File: src/rtl/mult_pkg.sv
// mult_pkg -- shared constants and types for the 4x4 sequential multiplier
// result path.
//   MULT_DATA_W    : product width
//   MULT_BUF_DEPTH : default result FIFO depth
//   SYNC_STAGES    : flops in a pad-strobe synchroniser
//   ACC_W          : width of the optional product accumulator
//   fifo_op_e      : what the result FIFO does on a given clock edge
package mult_pkg;

  localparam int MULT_DATA_W    = 8;
  localparam int MULT_BUF_DEPTH = 4;
  localparam int SYNC_STAGES    = 2;
  localparam int ACC_W          = 16;

  typedef enum logic [1:0] {
    OP_IDLE = 2'b00,
    OP_PUSH = 2'b01,
    OP_POP  = 2'b10,
    OP_BOTH = 2'b11
  } fifo_op_e;

endpackage

File: src/rtl/sync_rise_detect.sv
// sync_rise_detect -- STAGES-flop synchroniser for an asynchronous pad strobe,
// followed by a rising-edge detector. o_pulse is high for exactly one clk cycle
// per rising edge of the synchronised level, however long the pad stays high.
// Ports:
//   clk      in  system clock
//   rst_n    in  asynchronous active-low reset (all flops to 0)
//   i_async  in  asynchronous pad input
//   o_pulse  out one-cycle pulse, combinational from registers only
module sync_rise_detect #(
  parameter int STAGES = 2
) (
  input  logic clk,
  input  logic rst_n,
  input  logic i_async,
  output logic o_pulse
);

  logic [STAGES-1:0] r_sync;
  logic              r_prev;

  // synchroniser chain plus one flop holding the previous synchronised level
  always_ff @(posedge clk or negedge rst_n) begin
    if (!rst_n) begin
      r_sync <= {STAGES{1'b0}};
      r_prev <= 1'b0;
    end else begin
      r_sync <= {r_sync[STAGES-2:0], i_async};
      r_prev <= r_sync[STAGES-1];
    end
  end

  assign o_pulse = r_sync[STAGES-1] & ~r_prev;

endmodule

File: src/rtl/mult_result_buffer.sv
// mult_result_buffer -- captures every product the multiplier marks valid into
// a DEPTH-entry FIFO and presents the oldest entry until an external
// (asynchronous) read strobe pops it. The producer never stalls: a push into a
// full buffer is dropped and the sticky overflow flag is raised.
// Optional feature macro: MULT_BUF_ACC_EN -- when defined, acc_sum is a 16-bit
// wrapping sum of every accepted product; otherwise acc_sum is tied to zero.
// Ports:
//   clk        in  system clock
//   rst_n      in  asynchronous active-low reset
//   clr        in  synchronous clear (FIFO, overflow, accumulator); beats push/pop
//   in_valid   in  one-cycle strobe: in_data holds a finished product
//   in_data    in  product from the multiplier datapath
//   in_ready   out buffer can accept a push this cycle (informational)
//   rd_req     in  asynchronous pad; each rising edge pops one entry
//   out_data   out head entry, 0 when empty
//   out_valid  out buffer non-empty
//   count      out occupancy 0..DEPTH
//   overflow   out sticky: a product was dropped
//   acc_sum    out running sum of accepted products (0 without MULT_BUF_ACC_EN)
module mult_result_buffer
  import mult_pkg::*;
#(
  parameter int DEPTH  = MULT_BUF_DEPTH,
  parameter int DATA_W = MULT_DATA_W
) (
  input  logic                       clk,
  input  logic                       rst_n,
  input  logic                       clr,
  input  logic                       in_valid,
  input  logic [DATA_W-1:0]          in_data,
  output logic                       in_ready,
  input  logic                       rd_req,
  output logic [DATA_W-1:0]          out_data,
  output logic                       out_valid,
  output logic [$clog2(DEPTH):0]     count,
  output logic                       overflow,
  output logic [ACC_W-1:0]           acc_sum
);

  localparam int PTR_W = $clog2(DEPTH);
  localparam int CNT_W = PTR_W + 1;
  localparam logic [CNT_W-1:0] FULL_CNT = CNT_W'(DEPTH);

  logic [DATA_W-1:0] r_mem [DEPTH];
  logic [PTR_W-1:0]  r_wr_ptr;
  logic [PTR_W-1:0]  r_rd_ptr;
  logic [CNT_W-1:0]  r_count;
  logic              r_overflow;

  logic     w_pop_pulse;
  logic     w_empty;
  logic     w_full;
  logic     w_pop;
  logic     w_push;
  logic     w_drop;
  fifo_op_e w_op;

  sync_rise_detect #(
    .STAGES (SYNC_STAGES)
  ) u_rd_sync (
    .clk     (clk),
    .rst_n   (rst_n),
    .i_async (rd_req),
    .o_pulse (w_pop_pulse)
  );

  assign w_empty = (r_count == CNT_W'(0));
  assign w_full  = (r_count == FULL_CNT);

  // A pop on an empty buffer is simply ignored; a pop on a full buffer frees
  // the slot the same-cycle push lands in, so a full buffer can still accept.
  assign w_pop    = w_pop_pulse & ~w_empty;
  assign in_ready = ~w_full | w_pop;
  assign w_push   = in_valid & in_ready;
  assign w_drop   = in_valid & ~in_ready;

  // classify the edge's FIFO operation
  always_comb begin
    w_op = OP_IDLE;
    if (w_push && w_pop) begin
      w_op = OP_BOTH;
    end else if (w_push) begin
      w_op = OP_PUSH;
    end else if (w_pop) begin
      w_op = OP_POP;
    end else begin
      w_op = OP_IDLE;
    end
  end

  // pointers, occupancy and sticky overflow; clr wins over push and pop
  always_ff @(posedge clk or negedge rst_n) begin
    if (!rst_n) begin
      r_wr_ptr   <= PTR_W'(0);
      r_rd_ptr   <= PTR_W'(0);
      r_count    <= CNT_W'(0);
      r_overflow <= 1'b0;
    end else if (clr) begin
      r_wr_ptr   <= PTR_W'(0);
      r_rd_ptr   <= PTR_W'(0);
      r_count    <= CNT_W'(0);
      r_overflow <= 1'b0;
    end else begin
      // pointers wrap naturally because DEPTH is a power of two
      case (w_op)
        OP_PUSH: begin
          r_wr_ptr <= r_wr_ptr + PTR_W'(1);
          r_count  <= r_count + CNT_W'(1);
        end
        OP_POP: begin
          r_rd_ptr <= r_rd_ptr + PTR_W'(1);
          r_count  <= r_count - CNT_W'(1);
        end
        OP_BOTH: begin
          r_wr_ptr <= r_wr_ptr + PTR_W'(1);
          r_rd_ptr <= r_rd_ptr + PTR_W'(1);
        end
        default: begin
          r_count <= r_count;
        end
      endcase
      if (w_drop) begin
        r_overflow <= 1'b1;
      end
    end
  end

  // storage array; contents survive clr, only the pointers are reset
  always_ff @(posedge clk) begin
    if (w_push && !clr) begin
      r_mem[r_wr_ptr] <= in_data;
    end
  end

  assign out_valid = ~w_empty;
  assign out_data  = out_valid ? r_mem[r_rd_ptr] : DATA_W'(0);
  assign count     = r_count;
  assign overflow  = r_overflow;

`ifdef MULT_BUF_ACC_EN
  logic [ACC_W-1:0] r_acc;

  // wrapping sum of accepted products; dropped products are never added
  always_ff @(posedge clk or negedge rst_n) begin
    if (!rst_n) begin
      r_acc <= ACC_W'(0);
    end else if (clr) begin
      r_acc <= ACC_W'(0);
    end else if (w_push) begin
      r_acc <= r_acc + ACC_W'(in_data);
    end
  end

  assign acc_sum = r_acc;
`else
  assign acc_sum = 16'h0000;
`endif

endmodule

File: config.mk
export PLATFORM = ihp-sg13g2
export DESIGN_NAME = mult_result_buffer
export DESIGN_NICKNAME = d
export VERILOG_FILES = /design/src/rtl/mult_pkg.sv /design/src/rtl/sync_rise_detect.sv /design/src/rtl/mult_result_buffer.sv
export SDC_FILE = /design/constraint.sdc
export NUM_CORES = 1
export LEC_CHECK = 0
export ABC_AREA = 0
export BUFFER_PORTS_ARGS = -buffer_cell sg13g2_buf_2
export CAP_MARGIN = 5
export CELL_PAD_IN_SITES_DETAIL_PLACEMENT = 1
export CELL_PAD_IN_SITES_GLOBAL_PLACEMENT = 1
export CORE_MARGIN = 20
export CORE_UTILIZATION = 49
export DETAILED_ROUTE_END_ITERATION = 6
export GPL_TIMING_DRIVEN = 0
export PLACE_DENSITY_LB_ADDON = 0.1
export SETUP_SLACK_MARGIN = 0.05
export SYNTH_ARGS = -nofsm -noshare
export SYNTH_HDL_FRONTEND = slang
export SYNTH_SLANG_ARGS = --single-unit
File: constraint.sdc
create_clock -name clk -period 2.6 [get_ports clk]
set_input_delay 0.13 -clock clk [delete_from_list [all_inputs] [get_ports clk]]
set_output_delay 0.13 -clock clk [all_outputs]
set_load 0.1 [all_outputs]
File: ihp-sg13g2_excerpts/config.mk
# Some lines of ihp-sg13g2/config.mk
# The design's config.mk overrides what is set with ?=.
export DONT_USE_CELLS += \
sg13g2_lgcp_1 \
sg13g2_sighold \
sg13g2_slgcp_1 \
sg13g2_dfrbp_2
export IO_PLACER_V ?= Metal2
export IO_PLACER_H ?= Metal3
export MIN_ROUTING_LAYER    ?= Metal2
export MAX_ROUTING_LAYER    ?= Metal5
File: ihp-sg13g2_excerpts/tech.lef
# Some lines of ihp-sg13g2/lef/sg13g2_tech.lef
LAYER Metal1
  TYPE ROUTING ;
  DIRECTION HORIZONTAL ;
  PITCH 0.42 ;
  WIDTH 0.16 ;
END Metal1
LAYER Metal2
  TYPE ROUTING ;
  DIRECTION VERTICAL ;
  PITCH 0.48 ;
  WIDTH 0.20 ;
END Metal2
LAYER Metal3
  TYPE ROUTING ;
  DIRECTION HORIZONTAL ;
  PITCH 0.42 ;
  WIDTH 0.20 ;
END Metal3
LAYER Metal4
  TYPE ROUTING ;
  DIRECTION VERTICAL ;
  PITCH 0.48 ;
  WIDTH 0.20 ;
END Metal4
LAYER Metal5
  TYPE ROUTING ;
  DIRECTION HORIZONTAL ;
  PITCH 0.42 ;
  WIDTH 0.20 ;
END Metal5
# Some lines of ihp-sg13g2/lef/sg13g2_stdcell.lef
SITE CoreSite
  CLASS CORE ;
  SIZE 0.48 BY 3.78 ;
END CoreSite
File: ihp-sg13g2_excerpts/setRC.tcl
# Some lines of ihp-sg13g2/setRC.tcl
# kohm/um and pF/um, for estimates until the routed wires are extracted.
set_layer_rc -layer Metal2 -resistance 2.53519E-03 -capacitance 1.69121E-04
set_layer_rc -layer Metal3 -resistance 1.54329E-03 -capacitance 1.82832E-04
set_layer_rc -layer Metal4 -resistance 6.31424E-04 -capacitance 1.66454E-04
set_layer_rc -layer Metal5 -resistance 6.84051E-04 -capacitance 8.57431E-05
set_wire_rc -signal -resistance 2.07259E-03 -capacitance 1.73072E-04
set_wire_rc -clock -resistance 2.48603E-03 -capacitance 1.44812E-04
File: ihp-sg13g2_excerpts/cells.lib
/* Excerpt of the cell library that the flow read, with its values unchanged. It holds, for a
   selection of cell families, the type with the most total area after synthesis. Some cells of the
   worst setup path after synthesis are included. Delay tables are given for some arcs of that path,
   cut to the rows and columns near its slews and loads. Everything else is left out. */
/* ihp-sg13g2/lib/sg13g2_stdcell_typ_1p20V_25C.lib */
library (sg13g2_stdcell_typ_1p20V_25C) {
  delay_model : table_lookup;
  capacitive_load_unit (1,pf);
  leakage_power_unit : "1pW";
  time_unit : "1ns";
  voltage_unit : "1V";
  nom_temperature : 25;
  nom_voltage : 1.2;
  operating_conditions (sg13g2_stdcell_typ_1p20V_25C) {
    process : 1;
    temperature : 25;
    voltage : 1.2;
  }
  lu_table_template (TIMING_DELAY_7x7ds1) {
    variable_1 : input_net_transition;
    variable_2 : total_output_net_capacitance;
  }
  cell (sg13g2_and2_1) {
    area : 9.072;
    pin (X) {
      direction : "output";
      function : "(A*B)";
      max_capacitance : 0.3;
      timing () {
        related_pin : "A";
        timing_sense : positive_unate;
        timing_type : combinational;
        cell_rise (TIMING_DELAY_7x7ds1) {
          index_1 ("0.0966, 0.174, 0.3294");
          index_2 ("0.039, 0.0648, 0.108");
          values ( \
            "0.211872, 0.283658, 0.403311", \
            "0.234048, 0.305842, 0.425474", \
            "0.266575, 0.337999, 0.457728" \
          );
        }
      }
    }
    pin (A) {
      direction : "input";
      capacitance : 0.00254256;
    }
    pin (B) {
      direction : "input";
      capacitance : 0.00253612;
    }
  }
  cell (sg13g2_buf_1) {
    area : 7.2576;
    cell_leakage_power : 110.317;
    pin (X) {
      direction : "output";
      function : "A";
      max_capacitance : 0.3;
    }
    pin (A) {
      direction : "input";
      capacitance : 0.00226339;
    }
  }
  cell (sg13g2_buf_2) {
    area : 9.072;
    pin (X) {
      direction : "output";
      function : "A";
      max_capacitance : 0.6;
      timing () {
        related_pin : "A";
        timing_sense : positive_unate;
        timing_type : combinational;
        cell_rise (TIMING_DELAY_7x7ds1) {
          index_1 ("0.0186, 0.0966");
          index_2 ("0.078, 0.1296");
          values ( \
            "0.169967, 0.241918", \
            "0.20844, 0.280341" \
          );
        }
      }
    }
    pin (A) {
      direction : "input";
      capacitance : 0.00261926;
    }
  }
  cell (sg13g2_buf_4) {
    area : 14.5152;
    pin (X) {
      direction : "output";
      function : "A";
      max_capacitance : 1.2;
      timing () {
        related_pin : "A";
        timing_sense : positive_unate;
        timing_type : combinational;
        cell_rise (TIMING_DELAY_7x7ds1) {
          index_1 ("0.174, 0.3294, 0.6408, 1.263");
          index_2 ("0.001, 0.0936");
          values ( \
            "0.142069, 0.221334", \
            "0.186016, 0.270647", \
            "0.250398, 0.343617", \
            "0.343592, 0.452729" \
          );
        }
      }
    }
    pin (A) {
      direction : "input";
      capacitance : 0.00370215;
    }
  }
  cell (sg13g2_dfrbpq_1) {
    area : 48.9888;
    cell_leakage_power : 510.516;
    pin (Q) {
      direction : "output";
      function : "IQ";
      max_capacitance : 0.3;
      timing () {
        related_pin : "CLK";
        timing_sense : non_unate;
        timing_type : rising_edge;
        cell_rise (TIMING_DELAY_7x7ds1) {
          index_1 ("0.0186, 0.0966");
          index_2 ("0.0648, 0.108");
          values ( \
            "0.336742, 0.456284", \
            "0.374646, 0.494267" \
          );
        }
      }
    }
    pin (CLK) {
      direction : "input";
      capacitance : 0.00276968;
    }
    pin (D) {
      direction : "input";
      capacitance : 0.00141962;
    }
    pin (RESET_B) {
      direction : "input";
      capacitance : 0.00508666;
    }
    ff (IQ,IQN) {
      clear : "RESET_B'";
      clocked_on : "CLK";
      next_state : "D";
    }
  }
  cell (sg13g2_mux2_1) {
    area : 18.144;
    cell_leakage_power : 246.339;
    pin (X) {
      direction : "output";
      function : "(!S*A0)+(S*A1)";
      max_capacitance : 0.3;
    }
    pin (A0) {
      direction : "input";
      capacitance : 0.00278055;
    }
    pin (A1) {
      direction : "input";
      capacitance : 0.00288461;
    }
    pin (S) {
      direction : "input";
      capacitance : 0.00505031;
    }
  }
  cell (sg13g2_or3_1) {
    area : 12.7008;
    pin (X) {
      direction : "output";
      function : "(A+B+C)";
      max_capacitance : 0.3;
      timing () {
        related_pin : "B";
        timing_sense : positive_unate;
        timing_type : combinational;
        cell_rise (TIMING_DELAY_7x7ds1) {
          index_1 ("0.0186, 0.0966");
          index_2 ("0.001, 0.0234");
          values ( \
            "0.0619402, 0.128653", \
            "0.100845, 0.168181" \
          );
        }
      }
    }
    pin (A) {
      direction : "input";
      capacitance : 0.00259423;
    }
    pin (B) {
      direction : "input";
      capacitance : 0.00252763;
    }
    pin (C) {
      direction : "input";
      capacitance : 0.00240308;
    }
  }
}
* Yosys cells after proc, flatten, opt, wreduce, memory -nomap -nowiden
Memory sizes are Yosys's and may differ from the RTL's. Cells that the tools add are included.
Storage, ports and cells: ROM bits 0, output and inout port bits 30, latch bits 0, bits of input ports 13, flip-flop bits (word level) 11, memories 1, bits in writable memories 32
Memory list:
- r_mem | words 4, width 8, rd ports 1, clocked after memory_dff 0, write ports 1, RTL line mult_result_buffer.sv:44 | logic [DATA_W-1:0] r_mem [DEPTH];
Operators by class: shift-type cells 0, add/subtract/negate cells 4, bitwise operators 9, reductions and logical operators 10, $lt $le $gt $ge 0, divide/modulo/power cells 0, eq/ne operators 4, muxes and demuxes 14, multiply operators 0
Operators by type and width (number):
- 2-bit 2-to-1 mux | 7
- 8-bit 2-to-1 mux | 1
- 3-bit case mux with 2 select lines | 1
- 2-bit nonzero test | 3
- 2-bit by 1-bit adder with 2-bit output, second input constant | 2
- 1-bit bitwise AND | 4
- 2-bit equality test, second input constant | 2
- 1-bit 2-to-1 mux | 4
- 1-bit NOT | 4
- 2-bit OR reduction | 2
- 3-bit by 1-bit adder with 3-bit output, second input constant | 1
- 3-bit equality test, second input constant | 1
- 3-bit logical NOT | 1
- 3-bit 2-to-1 mux | 1
- 3-bit nonzero test | 1
- 3-bit by 1-bit subtractor with 3-bit output, second input constant | 1
- 2-bit by 1-bit equality test with 1-bit output, second input constant | 1
- 1-bit logical AND | 2
- 1-bit logical NOT | 1
- 1-bit bitwise OR | 1

* Longest topological paths before layout
word-level depth 11, mapped depth 7, mapped depth without buffers 4

* By module
A second synthesis with hierarchy kept.
Unflattened totals: cells, all modules 167, area, all modules 3815.7 µm²
By module, submodules not included:
- mult_result_buffer | cells an instance 163, area each 3656.0 µm², times used 1, seq. area each 1959.6 µm²
- sync_rise_detect | cells an instance 4, area each 159.7 µm², times used 1, seq. area each 147.0 µm²

* Worst setup path after synthesis
No wires, ideal clock.
path type register to output, from register r_count[1], in the netlist count[1], to output out_data[0], stages on the path, launching flop included 5, setup slack 1034 ps, buffers on the path 2, arrival time 1436 ps, data required time 2470 ps, cell sequence dfrbpq_1 buf_4 or3_1 buf_2 and2_1
Between the ends: longest elaborated chain between the ends 2
Ends and longest elaborated chain:
- from (decl) | RTL line mult_result_buffer.sv:47 | logic [CNT_W-1:0] r_count;
- from (signal assigned) | RTL line mult_result_buffer.sv:108 | r_count <= r_count + CNT_W'(1);
- from (signal assigned) | RTL line mult_result_buffer.sv:112 | r_count <= r_count - CNT_W'(1);
- from (signal assigned) | RTL line mult_result_buffer.sv:119 | r_count <= r_count;
- 3-bit logical NOT | RTL line mult_result_buffer.sv:67 | assign w_empty = (r_count == CNT_W'(0));
- 8-bit 2-to-1 mux | RTL line mult_result_buffer.sv:136 | assign out_data = out_valid ? r_mem[r_rd_ptr] : DATA_W'(0);
- to (decl) | RTL line mult_result_buffer.sv:33 | output logic [DATA_W-1:0] out_data,
Every way passes these cells.

* Worst setup path in the final report
Ends and elaborated chain as after synthesis.

* Use of the excerpt's cells after synthesis
Cells by type:
- dfrbpq_1 | number 43, total area 2106.5 µm²
- mux2_1 | number 32, total area 580.6 µm²
- buf_1 | number 18, total area 130.6 µm²
- and2_1 | number 11, total area 99.8 µm²
- buf_4 | number 5, total area 72.6 µm²
- or3_1 | number 2, total area 25.4 µm²
- buf_2 | number 2, total area 18.1 µm²
- types not in the excerpt (23) | number 57, total area 796.5 µm²
- all cells | number 170, total area 3830.2 µm²

* Worst setup path after synthesis, arc by arc
No wires, ideal clock.
Launch: path type register to output, launch clock arrival 0.0000 ns
Arcs:
- dfrbpq_1 | pins CLK -> Q, edges rise -> rise, input transition 0.0000 ns, load capacitance 0.1039 pF, arc delay 0.4358 ns
- buf_4 | pins A -> X, edges rise -> rise, input transition 0.4256 ns, load capacitance 0.0311 pF, arc delay 0.2343 ns
- or3_1 | pins B -> X, edges rise -> rise, input transition 0.0638 ns, load capacitance 0.0052 pF, arc delay 0.0971 ns
- buf_2 | pins A -> X, edges rise -> rise, input transition 0.0478 ns, load capacitance 0.1235 pF, arc delay 0.2478 ns
- and2_1 | pins A -> X, edges rise -> rise, input transition 0.2590 ns, load capacitance 0.1000 pF, arc delay 0.4210 ns
At the end point: arrival time 1.4359 ns, data required time 2.4700 ns, setup slack 1.0341 ns

==> flow_summary.ini <==
[outcome]
status = finished clean

[pwr]
p_per_area_nw_per_um2 = 370
ir_worst_vdd_mv = 3.40
leakagePower_nw = 164

[drt]
via_per_inst = 5.35
vias = 1424
postRouteAntennaNets = 0
drt-total-wl_mm = 7.34
wl_per_cell_um = 27.6
drc = 0
drt_iter0_markers = 53
dr.pass1.iters = 4

[die]
core_area_um2 = 7300
die_h_um = 128
dieArea_um2 = 16500
die_w_um = 128
tap_cells = 0
initial_core_util_pct = 52.4
fp-row-count = 22
io_pins = 43

[finish]
drive_above_1_share_pct = 16.9
layout_common_cells = dfrbpq_1, mux2_1, tiehi, buf_1, buf_2
fin_cells = 266
fill_cells = 464
nNetsFinal = 276
n_antenna_cell = 0
final_common_cell = dfrbpq_1
syn2layout_area_growth_pct = 21.1

[global_routing]
track_usage_pct = 6.58
grt-ovfl-total = 0
grt_pass1_vias = 1605
grt_max_degree = 9
grt_antenna_before_repair = 0
grt_first_pass_wirelength_mm = 11.4

[logic_synthesis]
yosys_register_bits = 43
synth_area_um2 = 3830
avgSynthCellArea_um2 = 22.5
synthXorXnorAreaFrac_pct = 1.14
yosysWarnings = 1
synthMuxAreaShare_pct = 23.1
synth_cells = 170
yosys.area_share.simple_pct = 11.5
synth.yosys.seq_area_share_pct = 55.0
ys_types = 30
synth_compound_area_share_pct = 1.75
synth_comb_area_leader = multiplexers

[clocking]
clock-sinks = 43
cts_made_buffers = 9
clk_latency_ps = 230
clk_pin_slew_ps = 50
root_buffer = buf_4
cts_max_path_buffers = 2
cts_tree = done
cts_setup_buffers = 0
htreeDepth = 3

[placed_design]
gp_congestion = 0.586
portBuffers = 25
hpwl_mm = 5.62
place_inst = 251

[critical_path]
reg2regPathDepth = 10
max_stage_delay_ps = 220
startpoint = count[1]
rr_endpoint = r_mem[1][1]
critPathLaunchType = register
cp_top_family = buffers and inverters
worst-path-buf-inv = 5
end_kind = output port
r2r_slack_ps = 1010
critPathMaxFanout = 8
required_ps = 2470
cp.arrival_ps = 1460
critical_path_class = register to output port
path_cells = buf_4, buf_1, or3_1, buf_2, buf_1, and2_1, buf_2
critPathSlowestCell = buf_2
reg2reg_from = count[1]

[timing]
rsz0062_at_grt = no
clock_skew_ps = 5.22
setup_viol = 0
fmax_mhz = 628
drv_fanout = 0
period_needed_ps = 1590
slew_violations = 0
tns_ps = 0
slew-limit-headroom_pct = 82.7
hold_viol = 0
tightestPinTransition_ps = 434
finalCritPeriodShare_pct = 61.2

[hold_path]
holdPathEnd = count[1]
hold_class = primary input to register
min_path_cells = 2
hp-start = clr

[run]
cap_violations = 0
## logic make-up (layout without fill, tap and decap cells)
group | count (synthesis) | count (layout)
and+or+nand+nor | 44 | 44
DFF | 43 | 43
muxes | 40 | 40
buffers and inverters | 31 | 81
AOI/OAI and AO/OA | 7 | 7
xor gates and xnor gates | 3 | 3
other | 2 | 48
## registers in the layout, summed over array words and instances (netlist names)
register / count
r_rd_ptr: 2
overflow: 1
u_rd_sync.r_prev: 1
r_mem: 32
u_rd_sync.r_sync: 2
count: 3
r_wr_ptr: 2
## per-layer routing
metal,vias up,wire (um),global-route usage [%]
Metal1,772,-,-
Metal2,640,4020,16.6
Metal3,10,3250,10.4
Metal4,2,61,0
Metal5,-,5,0
## layout make-up
class / instances / area (um2) / area share (%)
clock buffers: 9 / 131 / 2.82
multi-input cells: 94 / 1440 / 31.0
clock inverters: 5 / 27.2 / 0.587
tie cells: 48 / 348 / 7.51
plain buffers: 26 / 245 / 5.28
flip-flops and latches: 43 / 2110 / 45.4
repair buffers: 36 / 316 / 6.81
inverters: 5 / 27.2 / 0.587
## synth_stat cells
| cell type | number | area share, % |
|---|---|---|
| a21oi_1 | 5 | 1.2 |
| and2_1 | 11 | 2.6 |
| and4_1 | 3 | 1.1 |
| xor2_1 | 1 | 0.38 |
| nand2b_2 | 1 | 0.38 |
| o21ai_1 | 1 | 0.24 |
| nor3_1 | 2 | 0.47 |
| nor2_2 | 2 | 0.57 |
| mux2_1 | 32 | 15 |
| inv_1 | 5 | 0.71 |
| nor2b_1 | 1 | 0.24 |
| nor4_1 | 5 | 1.4 |
| buf_8 | 1 | 0.62 |
| a21o_1 | 1 | 0.33 |
| or2_1 | 1 | 0.24 |
| tiehi | 1 | 0.19 |
| mux4_1 | 8 | 8.0 |
| buf_4 | 5 | 1.9 |
| and3_1 | 2 | 0.66 |
| dfrbpq_1 | 43 | 55 |
| or3_1 | 2 | 0.66 |
| xnor2_1 | 2 | 0.76 |
| nand3_1 | 3 | 0.71 |
| nor2_1 | 5 | 0.95 |
| nand4_1 | 3 | 0.85 |
| buf_1 | 18 | 3.4 |
| tielo | 1 | 0.19 |
| nand2_1 | 2 | 0.38 |
| buf_2 | 2 | 0.47 |
| nand2b_1 | 1 | 0.24 |
## per-stage QoR
stage / worst slack (ps) / cell area, um2 / total power, mW / utilization (%) / hold WS (ps)
2_1_floorplan: 1030 / 4160 / 1.36 / - / 162
3_3_place_gp: 1520 / 4390 / 1.42 / 60.1 / 185
3_5_place_dp: 1020 / 4460 / 1.44 / 61.1 / 190
4_1_cts: 975 / 4640 / 1.72 / 63.5 / 40.2
5_1_grt: 881 / 4640 / 1.77 / 63.5 / 36.5
6_report: 1010 / 4640 / 1.71 / 63.5 / 48.3
## power breakdown
group	internal [mW]	switching (mW)	total, mW
Clock	0.133	0.151	0.285
Combinational	0.130	0.204	0.334
Sequential	1.05	0.0434	1.10
## repair_timing
action | in CTS | in global routing
hold endpoints to repair | 1 | 0
gates resized for setup | 0 | 0
endpoints found under the setup margin | 0 | 0
hold buffers | 1 | 0
## worst max path at each step
stage,endpoint,slack [ps],cells past startpoint
floorplan,out_data[0],1030,4
global placement,out_data[3],1520,4
detailed placement,r_mem[1][6],1020,10
CTS,out_data[3],970,7
global route,out_data[3],880,7
finish,out_data[0],1010,7
Power figures use the tool's default switching activity.
